[src/rtl/sext_narrow_if.sv]
// sext_narrow handshake bundle.
// Input word channel, result channel and overflow counter.
interface sext_narrow_if #(
  parameter int WIDTH = 5
) ();
  logic             in_valid;
  logic             in_ready;
  logic [15:0]      in_data;
  logic             in_sat_en;
  logic             out_valid;
  logic             out_ready;
  logic [WIDTH-1:0] out_field;
  logic             out_fits;
  logic             out_sat;
  logic [7:0]       ovf_count;

  modport slave (
    input  in_valid,
    input  in_data,
    input  in_sat_en,
    input  out_ready,
    output in_ready,
    output out_valid,
    output out_field,
    output out_fits,
    output out_sat,
    output ovf_count
  );

  modport master (
    output in_valid,
    output in_data,
    output in_sat_en,
    output out_ready,
    input  in_ready,
    input  out_valid,
    input  out_field,
    input  out_fits,
    input  out_sat,
    input  ovf_count
  );
endinterface

[src/rtl/sext_narrow.sv]
// sext_narrow: two-stage 16-bit to WIDTH-bit narrowing unit.
// Flags unrepresentable values, optionally saturates them.
module sext_narrow #(
  parameter int WIDTH = 5
) (
  input  logic          clk_50,
  input  logic          reset,
  sext_narrow_if.slave  bus
);

  localparam logic [WIDTH-1:0] SAT_POS =
    {1'b0, {(WIDTH-1){1'b1}}};
  localparam logic [WIDTH-1:0] SAT_NEG =
    {1'b1, {(WIDTH-1){1'b0}}};

  logic             r_s1_valid;
  logic [15:0]      r_s1_data;
  logic             r_s1_sat_en;

  logic             r_s2_valid;
  logic [WIDTH-1:0] r_field;
  logic             r_fits;
  logic             r_sat;
  logic [7:0]       r_ovf;

  logic             w_out_xfer;
  logic             w_s2_load;
  logic             w_s1_move;
  logic             w_in_ready;
  logic             w_in_xfer;
  logic [16-WIDTH:0] w_hi;
  logic             w_fits;
  logic [WIDTH-1:0] w_field;
  logic             w_sat;

  // Pipeline advance conditions; in_ready sees out_ready combinationally.
  always_comb begin
    w_out_xfer = r_s2_valid && bus.out_ready;
    w_s2_load  = !r_s2_valid || w_out_xfer;
    w_s1_move  = r_s1_valid && w_s2_load;
    w_in_ready = !r_s1_valid || w_s1_move;
    w_in_xfer  = bus.in_valid && w_in_ready;
  end

  // Fit test and truncate/saturate selection on the S1 word.
  always_comb begin
    w_hi    = r_s1_data[15:WIDTH-1];
    w_fits  = (&w_hi) || !(|w_hi);
    w_field = r_s1_data[WIDTH-1:0];
    w_sat   = 1'b0;
    if (!w_fits && r_s1_sat_en) begin
      w_sat   = 1'b1;
      w_field = r_s1_data[15] ? SAT_NEG : SAT_POS;
    end
  end

  // S1: capture the accepted word.
  always_ff @(posedge clk_50) begin
    if (reset) begin
      r_s1_valid  <= 1'b0;
      r_s1_data   <= '0;
      r_s1_sat_en <= 1'b0;
    end else if (w_in_xfer) begin
      r_s1_valid  <= 1'b1;
      r_s1_data   <= bus.in_data;
      r_s1_sat_en <= bus.in_sat_en;
    end else if (w_s1_move) begin
      r_s1_valid  <= 1'b0;
    end
  end

  // S2: result register, held while the consumer stalls.
  always_ff @(posedge clk_50) begin
    if (reset) begin
      r_s2_valid <= 1'b0;
      r_field    <= '0;
      r_fits     <= 1'b0;
      r_sat      <= 1'b0;
    end else if (w_s2_load) begin
      r_s2_valid <= r_s1_valid;
      if (r_s1_valid) begin
        r_field <= w_field;
        r_fits  <= w_fits;
        r_sat   <= w_sat;
      end
    end
  end

  // Count delivered unrepresentable results, sticking at 255.
  always_ff @(posedge clk_50) begin
    if (reset) begin
      r_ovf <= '0;
    end else if (w_out_xfer && !r_fits && r_ovf != 8'hFF) begin
      r_ovf <= r_ovf + 8'd1;
    end
  end

  assign bus.in_ready  = w_in_ready;
  assign bus.out_valid = r_s2_valid;
  assign bus.out_field = r_field;
  assign bus.out_fits  = r_fits;
  assign bus.out_sat   = r_sat;
  assign bus.ovf_count = r_ovf;

endmodule

[src/flat_wrapper.sv]
// flat-port wrapper written by rule: the top's interface ports become plain ports
module sext_narrow_flat 
#(
  parameter int WIDTH = 5
)
  (clk_50, reset, bus_in_valid, bus_in_data, bus_in_sat_en, bus_out_ready, bus_in_ready, bus_out_valid, bus_out_field, bus_out_fits, bus_out_sat, bus_ovf_count);
  sext_narrow_if #(.WIDTH(WIDTH)) bus_i ();
  input  logic clk_50;
  input  logic reset;
  input wire logic [$bits(bus_i.in_valid)-1:0] bus_in_valid;
  input wire logic [$bits(bus_i.in_data)-1:0] bus_in_data;
  input wire logic [$bits(bus_i.in_sat_en)-1:0] bus_in_sat_en;
  input wire logic [$bits(bus_i.out_ready)-1:0] bus_out_ready;
  output wire logic [$bits(bus_i.in_ready)-1:0] bus_in_ready;
  output wire logic [$bits(bus_i.out_valid)-1:0] bus_out_valid;
  output wire logic [$bits(bus_i.out_field)-1:0] bus_out_field;
  output wire logic [$bits(bus_i.out_fits)-1:0] bus_out_fits;
  output wire logic [$bits(bus_i.out_sat)-1:0] bus_out_sat;
  output wire logic [$bits(bus_i.ovf_count)-1:0] bus_ovf_count;
  assign bus_i.in_valid = bus_in_valid;
  assign bus_i.in_data = bus_in_data;
  assign bus_i.in_sat_en = bus_in_sat_en;
  assign bus_i.out_ready = bus_out_ready;
  assign bus_in_ready = bus_i.in_ready;
  assign bus_out_valid = bus_i.out_valid;
  assign bus_out_field = bus_i.out_field;
  assign bus_out_fits = bus_i.out_fits;
  assign bus_out_sat = bus_i.out_sat;
  assign bus_ovf_count = bus_i.ovf_count;
  sext_narrow #(.WIDTH(WIDTH)) u_core (.clk_50(clk_50), .reset(reset), .bus(bus_i));
endmodule
[config.mk]
export PLATFORM = asap7
export DESIGN_NAME = sext_narrow_flat
export DESIGN_NICKNAME = d
export VERILOG_FILES = /design/src/rtl/sext_narrow_if.sv /design/src/rtl/sext_narrow.sv /design/src/flat_wrapper.sv
export SDC_FILE = /design/constraint.sdc
export NUM_CORES = 1
export LEC_CHECK = 0
export BUFFER_PORTS_ARGS = -buffer_cell BUFx2_ASAP7_75t_R
export CAP_MARGIN = 20
export CORE_UTILIZATION = 40
export CORNER = TC
export CTS_BUF_LIST = BUFx8_ASAP7_75t_R
export DETAILED_ROUTE_END_ITERATION = 6
export GPL_TIMING_DRIVEN = 0
export PLACE_DENSITY_LB_ADDON = 0.2
export SETUP_SLACK_MARGIN = 10.0
export SLEW_MARGIN = 15
export SYNTH_ARGS = -nofsm -noshare
export SYNTH_HDL_FRONTEND = slang
export SYNTH_SLANG_ARGS = --single-unit
export TNS_END_PERCENT = 10
[constraint.sdc]
# times in ps, capacitances in fF
create_clock -name clk_50 -period 198 [get_ports clk_50]
set_input_delay 39.6 -clock clk_50 [delete_from_list [all_inputs] [get_ports clk_50]]
set_output_delay 39.6 -clock clk_50 [all_outputs]
set_load 5 [all_outputs]
==> flow_metrics.py, run 1 <==
metrics = {
    "detailed_routing": {
        "antenna_left": 0,
        "wl_per_cell_um": 1.51,
        "wl_um": 429,
        "dr.pass1.iters": 2,
        "drc": 0,
        "drt_iter0_drc": 22,
        "via_per_inst": 5.90,
        "vias": 1675,
    },
    "synth": {
        "yosys.area.top_type_share_pct": 41.9,
        "synth.most_common_cell": "DFFHQNx1",
        "yosys.area.top_type": "DFFHQNx1",
        "synth-seq-cells": 34,
        "ys_async_sr_fraction_pct": 0,
        "synth_area_um2": 23.6,
        "synth_common_cells": "DFFHQNx1, INVx1, OA211x2, NAND2x1, OR4x1",
        "ys_warn_count": 1,
        "synth_area_leaders": "DFFHQNx1, OA211x2, NAND2x1, AO31x2, INVx1",
        "yosysSeqAreaShare_pct": 41.9,
        "syn_nets": 193,
        "syn_inst": 172,
        "post_synth.cell_area_avg_um2": 0.137,
        "synth_ff_type": "DFFHQNx1",
        "ys_types": 27,
    },
    "critical_path": {
        "cp-start-kind": "flop",
        "path_max_fanout": 5,
        "reg2reg_slack_ps": -16,
        "required_ps": 158,
        "crit_start": "u_core.bus.out_valid",
        "cp_slowest_stage_delay_ps": 56,
        "cpMaxStageDelayCell": "DFFHQNx1",
        "path_cells": "OR3x1 > BUFx6f > BUFx6f",
        "critPathTopFamily": "flip-flops",
        "rr_worst_depth": 6,
        "rr_endpoint": "u_core.r_s1_data[11]",
        "worstSetupPathType": "flop to output pin",
        "r2r-start": "u_core.bus.out_valid",
        "cp_data_arrival_time_ps": 183,
        "critPathBufInv": 2,
        "crit_top_cell": "BUFx6f",
        "crit_path_end_kind": "output pin",
    },
    "timing": {
        "fin_crit_ps": 222,
        "finClkSkew_ps": 2.31,
        "max_slew_margin_pct": 84.8,
        "period_share_pct": 112,
        "worst_slack_ps": -24.3,
        "hold_viol_final": 0,
        "worstMarginPinSlew_ps": 48.5,
        "max_clock_freq_ghz": 4.50,
        "rsz0062_at_grt": "yes",
        "setup_violations": 33,
        "drv_slew": 0,
    },
    "layout": {
        "multi_input_area_um2": 11.6,
        "final_core_util_pct": 53.4,
        "fillCellCount": 337,
        "area_delta_synth_final_pct": 30.0,
        "nets": 249,
        "fin_area_um2": 30.7,
        "regArea_um2": 9.91,
        "n_antenna_cell": 0,
        "drive_gt1_share_pct": 51.8,
    },
    "cts": {
        "insertion_delay_ps": 47,
        "cts.sinks": 34,
        "cts_max_level": 2,
        "cts_buffer_depth": 2,
        "cts_tree": "done",
        "clkSlewWorstSetupHoldPaths_ps": 14,
        "cts_buffers": 5,
        "cts_root_buf": "BUFx8",
    },
    "status": {
        "status": "complete, but fails checks",
        "violations": "setup timing",
    },
    "die": {
        "io_pins": 38,
        "die_h_um": 9.69,
        "core-area_um2": 57.6,
        "chipWidth_um": 9.69,
        "start_util_pct": 41.1,
        "rows": 28,
        "die_area_um2": 93.9,
    },
    "power": {
        "power.internal_mw": 0.343,
        "peakVddDrop_uv": 4510,
        "powerDensity_nw_per_um2": 14800,
        "p_clk_share_pct": 34.7,
        "p_switching_mw": 0.112,
        "power_frac_seq_pct": 49.8,
        "pwr-share-comb_pct": 15.5,
        "swShare_pct": 24.6,
        "p_leak_nw": 29.5,
    },
    "worst_hold_path": {
        "hold_path_end": "u_core.bus.out_valid",
        "holdPathStages": 2,
        "min_from": "reset",
        "hold_class": "primary input to flop",
    },
    "grt": {
        "m2_usage_pct": 12.1,
        "grt_overflow_total": 0,
        "grt-busiest-layer": "M2",
        "grt_util_all_layers_pct": 6.00,
        "grt_use_m4_pct": 3.06,
        "grt_use_m3_pct": 12.0,
        "grt_first_pass_wirelength_um": 696,
        "grt_pass1_vias": 1607,
        "grt_max_degree": 11,
    },
    "placement": {
        "portBuffers": 36,
        "dp_hpwl_um": 314,
        "dpl_cell_area_um2": 27.9,
        "place.gp.congestion": 0.509,
        "post-place-ws_ps": -38.0,
    },
    "job": {
        "maxCapViolCount": 0,
    },
}
-- layout by cell type, fill, tap and decap left out, types with 6 or more instances in the layout --
cell and count:
DFFHQNx1 34, OR3x1 6, NAND2x1 21, BUFx3 19, INVx1 18, OA211x2 23, BUFx2 29, OR4x1 7
BUFx6f 9, AND3x2 6
-- stage by stage --
| stage | setup TNS [ps] | hold WS [ps] | instances | power [mW] |
|---|---|---|---|---|
| 3_5_place_dp | -715 | 56.8 | 264 | 0.297 |
| 2_1_floorplan | -527 | 44.7 | 172 | 0.281 |
| 5_1_grt | -636 | 13.4 | 284 | 0.468 |
| 6_report | -438 | 13.7 | 284 | 0.454 |
| 4_1_cts | -412 | 13.4 | 281 | 0.456 |
| 3_3_place_gp | -758 | 56.3 | 264 | 0.297 |
-- cell families (layout without fill, tap and decap cells) --
| kind of cell | after synthesis | in the layout | share of synthesized area (%) |
|---|---|---|---|
| simple gates | 61 | 61 | 25.2 |
| buf+inv | 33 | 89 | 9.12 |
| compound gates | 44 | 44 | 23.8 |
| flops | 34 | 34 | 41.9 |
-- state kept, by name, summed over array words and instances (netlist names) --
register and cells:
u_core.r_s1_data 16, u_core.bus.out_field 5, u_core.bus.out_fits 1, u_core.r_s1_sat_en 1
u_core.bus.ovf_count 8, u_core.bus.out_valid 1, u_core.r_s1_valid 1, u_core.bus.out_sat 1
-- power by group through the flow --
stage	clock network, mW	registers [mW]	logic [mW]
after detailed placement	0	0.233	0.0648
after global routing	0.167	0.227	0.0738
after CTS	0.161	0.226	0.0696
after global placement	0	0.233	0.0648
after floorplan	0	0.232	0.0497
final	0.158	0.226	0.0706
-- timing repair --
action,CTS,global route
setup buffers,10,2
cloned,0,1
gates resized for setup,31,3
pin swaps,17,5
endpoints found under the setup margin,43,42
hold buffers,0,0
-- routing by layer --
layer	wire length, um	part of all wire [%]	vias up
M3	203	47	70
M7	0	0	-
M4	36	8.4	24
M1	-	-	711
M2	173	40	870
M6	0	0	0
M5	16	3.7	0
-- worst max path at each step --
stage	to	slack (ps)	depth (start not counted)
floorplan	u_core.bus.ovf_count[7]	-29	5
global placement	u_core.bus.ovf_count[7]	-38	5
detailed placement	u_core.bus.ovf_count[7]	-38	5
CTS	bus_in_ready	-24	3
global route	bus_in_ready	-29	3
finish	bus_in_ready	-24	3
-- cell type report --
type	count	area share, %
Sequential cell	34	32.3
Clock inverter	2	0.380
Inverter	23	3.70
Timing Repair Buffer	49	13.9
Clock buffer	5	2.85
Tap cell	56	5.31
Multi-Input combinational cell	105	37.7
Buffer	10	3.89
No activity file was read; power rests on OpenSTA's default activity.
==> run 2: changes to the inputs <==
==> constraint.sdc (replaced) <==
# times in ps, capacitances in fF
create_clock -name clk_50 -period 280 [get_ports clk_50]
set_input_delay 56 -clock clk_50 [delete_from_list [all_inputs] [get_ports clk_50]]
set_output_delay 56 -clock clk_50 [all_outputs]
set_load 5 [all_outputs]
==> run 2 against run 1 <==
  * The run now ends clean
  * Combinational power down 35%
  * Via count down 3.5%
  * Largest cell class unchanged
  * Wire length down 5.1%
  * Die area unchanged
  * Register-to-register slack better by 62 ps
  * Sequential share of layout area up 2.0 points
  * Flip-flop and latch count unchanged
  * Sequential power down 29%
  * Global-route usage down 0.17 points
  * Non-clock buffer count down 13
  * Core utilization down 3.1 points
  * First-iteration DRC count up 32%
==> flow_metrics.py, run 2 (same netlist as run 1, synthesis figures left out) <==
metrics = {
    "placement": {
        "place_inst": 264,
        "place.gp.congestion": 0.509,
        "dp_hpwl_um": 316,
        "portBuffers": 36,
        "post-place-ws_ps": 41.9,
        "dpl_cell_area_um2": 27.9,
    },
    "timing": {
        "finClkSkew_ps": 2.70,
        "drv_slew": 0,
        "finalSetupTns_ps": 0,
        "worstMarginPinSlew_ps": 54.7,
        "rsz0062_at_grt": "no",
        "hold_viol_final": 0,
        "period_share_pct": 90.6,
        "max_slew_margin_pct": 82.9,
        "worst_slack_ps": 26.2,
        "whs_ps": 29.7,
        "fin_crit_ps": 254,
        "setup_violations": 0,
        "max_clock_freq_ghz": 3.94,
    },
    "layout": {
        "area_delta_synth_final_pct": 22.5,
        "drive_gt1_share_pct": 46.3,
        "regMostFlops": "u_core.r_s1_data",
        "n_antenna_cell": 0,
        "final_core_util_pct": 50.3,
        "layout_commonest_cell": "BUFx2",
        "finalNonFillerCells": 272,
        "nets": 236,
        "fin_area_um2": 29.0,
        "largest_reg_flops": 16,
        "fillCellCount": 353,
        "final_cell_mix": "BUFx2, DFFHQNx1, INVx1, OA211x2, NAND2x1",
    },
    "cts": {
        "cts_tree": "done",
        "cts_buffers": 5,
        "cts_max_level": 2,
        "cts_hold_buf": 0,
        "cts_buffer_depth": 2,
        "cts_root_buf": "BUFx8",
        "insertion_delay_ps": 47,
        "ctsResizeCount": 0,
        "cts.sinks": 34,
        "clkSlewWorstSetupHoldPaths_ps": 15,
        "postCtsSetupBuffers": 0,
    },
    "worst_hold_path": {
        "hold_class": "primary input to flop",
    },
    "power": {
        "pwr-share-comb_pct": 14.2,
        "power_frac_seq_pct": 49.9,
        "p_leak_nw": 25.0,
        "power.internal_mw": 0.241,
        "p_clk_share_pct": 35.9,
        "peakVddDrop_uv": 3020,
        "power.total_mw": 0.321,
        "powerDensity_nw_per_um2": 11100,
        "swShare_pct": 25.1,
        "p_switching_mw": 0.0805,
    },
    "grt": {
        "grt_first_pass_wirelength_um": 683,
        "grt_max_degree": 12,
        "grt_util_all_layers_pct": 5.84,
        "grt_pass1_vias": 1594,
        "grt_overflow_total": 0,
    },
    "critical_path": {
        "r2r-start": "u_core.bus.ovf_count[0]",
        "cp_data_arrival_time_ps": 198,
        "path_max_fanout": 5,
        "crit_path_end_kind": "output pin",
        "reg2reg_slack_ps": 45,
        "required_ps": 224,
        "rr_endpoint": "u_core.bus.ovf_count[7]",
        "rr_worst_depth": 5,
        "crit_start": "u_core.bus.out_valid",
        "cp-start-kind": "flop",
        "worstSetupPathType": "flop to output pin",
        "critPathCapture": "bus_in_ready",
    },
    "die": {
        "die_h_um": 9.69,
        "io_pins": 38,
        "chipWidth_um": 9.69,
        "rows": 28,
        "die_area_um2": 93.9,
        "core-area_um2": 57.6,
        "start_util_pct": 41.1,
    },
    "detailed_routing": {
        "vias": 1616,
        "dr.pass1.iters": 2,
        "wl_per_cell_um": 1.50,
        "wl_um": 407,
        "drc": 0,
        "via_per_inst": 5.94,
        "drt_iter0_drc": 29,
        "antenna_left": 0,
    },
    "status": {
        "status": "complete, no violations",
    },
    "job": {
        "maxCapViolCount": 0,
    },
}
## run 2: changes by cell type in the layout (fill, tap and decap cells not counted)
cell	change
AND3x1	+1
AND3x2	-1
BUFx2	+12
BUFx3	-18
BUFx4f	-1
BUFx6f	-6
INVx1	+5
INVx2	-1
INVx3	-3
## run 2: worst min-delay path by stage
stage / cells after the start / slack, ps / endpoint / startpoint
finish: 2 / 30 / u_core.r_s1_valid / reset
global route: 2 / 32 / u_core.r_s1_valid / reset
CTS: 2 / 30 / u_core.r_s1_valid / reset
detailed placement: 1 / 57 / u_core.bus.ovf_count[6] / u_core.bus.ovf_count[7]
global placement: 1 / 56 / u_core.bus.ovf_count[5] / u_core.bus.ovf_count[5]
floorplan: 1 / 54 / u_core.bus.ovf_count[5] / u_core.bus.ovf_count[5]
## run 2: cell type report
class	instances	area (um2)	share of cell area, %
buffer	10	1.15	3.98
clock buffer	5	0.875	3.02
clock inverter	3	0.190	0.654
inverter	23	1.01	3.47
multi-input combinational	105	11.6	40.0
sequential	34	9.91	34.2
tap	56	1.63	5.64
timing repair buffer	36	2.62	9.06
## run 2: worst max-delay path, cell delays in order (launching register included)
cell	delay, ps
DFFHQNx1	63
OR3x1	37
BUFx6f	21
BUFx2	28
## run 2: power groups by stage
| stage | clock network [mW] | logic [mW] | registers, mW |
|---|---|---|---|
| floorplan | 0 | 0.0352 | 0.164 |
| global placement | 0 | 0.0458 | 0.164 |
| CTS | 0.118 | 0.0460 | 0.160 |
| global route | 0.121 | 0.0479 | 0.161 |
| finish | 0.115 | 0.0456 | 0.160 |
| detailed placement | 0 | 0.0459 | 0.164 |
## run 2: routing by layer
| metal | wire [um] | global-route usage (%) | vias up |
|---|---|---|---|
| M7 | 0 | 0 | - |
| M6 | 0 | 0 | 0 |
| M5 | 19 | 2.16 | 0 |
| M4 | 31 | 3.02 | 23 |
| M3 | 183 | 10.9 | 63 |
| M2 | 172 | 12.5 | 844 |
| M1 | - | - | 686 |
==> run 3: changes to the inputs <==
--- a/config.mk
+++ b/config.mk
@@ -13,6 +13,7 @@
 export DETAILED_ROUTE_END_ITERATION = 6
 export GPL_TIMING_DRIVEN = 0
 export PLACE_DENSITY_LB_ADDON = 0.2
+export REMOVE_ABC_BUFFERS = 1
 export SETUP_SLACK_MARGIN = 10.0
 export SLEW_MARGIN = 15
 export SYNTH_ARGS = -nofsm -noshare
==> constraint.sdc (replaced) <==
# times in ps, capacitances in fF
create_clock -name clk_50 -period 210 [get_ports clk_50]
set_input_delay 42 -clock clk_50 [delete_from_list [all_inputs] [get_ports clk_50]]
set_output_delay 42 -clock clk_50 [all_outputs]
set_load 5 [all_outputs]
==> run 3 against run 2 <==
  * The flow now finishes with violations (setup timing)
  * Sequential share of layout area fell by 1.1 points
  * Combinational power grew 40%
  * Core utilization grew 1.7 points
  * Sequential power rose by 33%
  * Total power rose by 38%
  * Wire length grew 12%
  * Register-to-register slack got worse by 54 ps
  * Cell area is 3.3% higher
  * Critical path type unchanged
  * Critical endpoint unchanged
==> flow_metrics.py, run 3 (same netlist as run 1, synthesis figures left out) <==
metrics = {
    "job": {
        "maxCapViolCount": 0,
    },
    "cts": {
        "clkSlewWorstSetupHoldPaths_ps": 14,
        "cts.sinks": 34,
        "insertion_delay_ps": 46,
        "cts_buffers": 5,
        "cts_tree": "done",
        "cts_buffer_depth": 2,
        "cts_root_buf": "BUFx8",
        "cts_max_level": 2,
    },
    "timing": {
        "max_slew_margin_pct": 69.9,
        "hold_viol_final": 0,
        "period_share_pct": 104,
        "rsz0062_at_grt": "yes",
        "worst_slack_ps": -8.99,
        "finalSetupTns_ps": -64.5,
        "setup_violations": 15,
        "worstMarginPinSlew_ps": 96.3,
        "finClkSkew_ps": 1.59,
        "max_clock_freq_ghz": 4.57,
        "fin_crit_ps": 219,
        "drv_slew": 0,
    },
    "layout": {
        "layout_commonest_cell": "DFFHQNx1",
        "area_delta_synth_final_pct": 26.6,
        "regMostFlops": "u_core.r_s1_data",
        "n_antenna_cell": 0,
        "drive_gt1_share_pct": 50.5,
        "final_cell_mix": "DFFHQNx1, BUFx2, OA211x2",
        "nets": 242,
        "largest_reg_flops": 16,
    },
    "critical_path": {
        "cp_slowest_stage_delay_ps": 57,
        "crit_start": "u_core.r_s1_valid",
        "rr_worst_depth": 4,
        "cpMaxStageDelayCell": "DFFHQNx1",
        "crit_path_end_kind": "output pin",
        "path_cells": "OR3x2 > BUFx6f",
        "cp_data_arrival_time_ps": 177,
        "cp-start-kind": "flop",
        "r2r-start": "u_core.bus.ovf_count[0]",
        "worstSetupPathType": "flop to output pin",
        "required_ps": 168,
        "path_max_fanout": 3,
    },
    "detailed_routing": {
        "via_per_inst": 6.13,
        "wl_um": 457,
        "drc": 0,
        "wl_per_cell_um": 1.64,
        "dr.pass1.iters": 4,
        "vias": 1703,
        "drt_iter0_drc": 27,
        "antenna_left": 0,
    },
    "grt": {
        "grt_use_m3_pct": 12.4,
        "grt_max_degree": 32,
        "grt_util_all_layers_pct": 6.31,
        "grt_overflow_total": 0,
        "grt_use_m4_pct": 2.48,
        "m2_usage_pct": 12.9,
        "grt_pass1_vias": 1700,
        "grt-busiest-layer": "M2",
        "grt_first_pass_wirelength_um": 730,
    },
    "power": {
        "power.total_mw": 0.443,
        "powerDensity_nw_per_um2": 14800,
        "p_leak_nw": 27.3,
        "peakVddDrop_uv": 3330,
    },
    "die": {
        "io_pins": 38,
        "die_area_um2": 93.9,
        "chipWidth_um": 9.69,
        "die_h_um": 9.69,
        "core-area_um2": 57.6,
        "rows": 28,
        "start_util_pct": 41.1,
    },
    "placement": {
        "dp_hpwl_um": 316,
        "place.gp.congestion": 0.522,
        "portBuffers": 37,
    },
    "status": {
        "status": "complete, but fails checks",
        "violations": "setup timing",
    },
    "worst_hold_path": {
        "min_from": "reset",
        "holdPathStages": 2,
        "hold_class": "primary input to flop",
    },
}
-- run 3: final timing paths --
path / endpoint / slack (ps)
hold / removal: u_core.r_s1_valid / 17
hold reg to reg: u_core.bus.ovf_count[5] / 57
setup reg to reg: u_core.bus.ovf_count[4] / -8
setup / recovery: bus_in_ready / -9
-- run 3: worst max-delay path, delay by kind of cell (launching register included) --
family        cells  cell delay, ps
flops             1              57
simple gates      1              47
buf+inv           1              25
-- run 3: metrics by stage --
step	setup slack (ps)	instance area, um2	utilization, %	hold slack [ps]	instances
2_1_floorplan	-53.4	22.5	-	36.7	162
3_3_place_gp	-64.0	26.8	46.6	55.6	255
3_5_place_dp	-67.8	26.8	46.6	56.6	255
4_1_cts	-7.65	29.9	51.9	16.3	278
5_1_grt	-14.9	29.9	52.0	18.4	278
6_report	-8.99	29.9	52.0	17.2	278
-- run 3: repair_timing --
action	in CTS	in global routing
hold buffers	0	0
setup endpoints to repair	35	39
setup buffers	13	0
gates cloned	2	0
pin swaps	18	5
resized for setup	20	4
-- run 3: final cells by class --
class | count | area (um2)
fillers | 305 | 27.6
clock buffers | 6 | 1.05
multi-input cells | 107 | 11.9
inverters | 23 | 1.08
clock inverters | 2 | 0.102
flip-flops and latches | 34 | 9.91
repair buffers | 50 | 4.23
well taps | 56 | 1.63
-- run 3: where the power goes --
| part | switching [mW] | internal, mW |
|---|---|---|
| clock network | 0.0671 | 0.0988 |
| registers | 0.00849 | 0.205 |
| logic | 0.0316 | 0.0323 |
-- run 3: per-layer routing --
metal / wire length [um] / vias to the layer above
M6: 0 / 0
M4: 38 / 26
M5: 25 / 0
M2: 174 / 898
M7: 0 / -
M1: - / 700
M3: 218 / 79
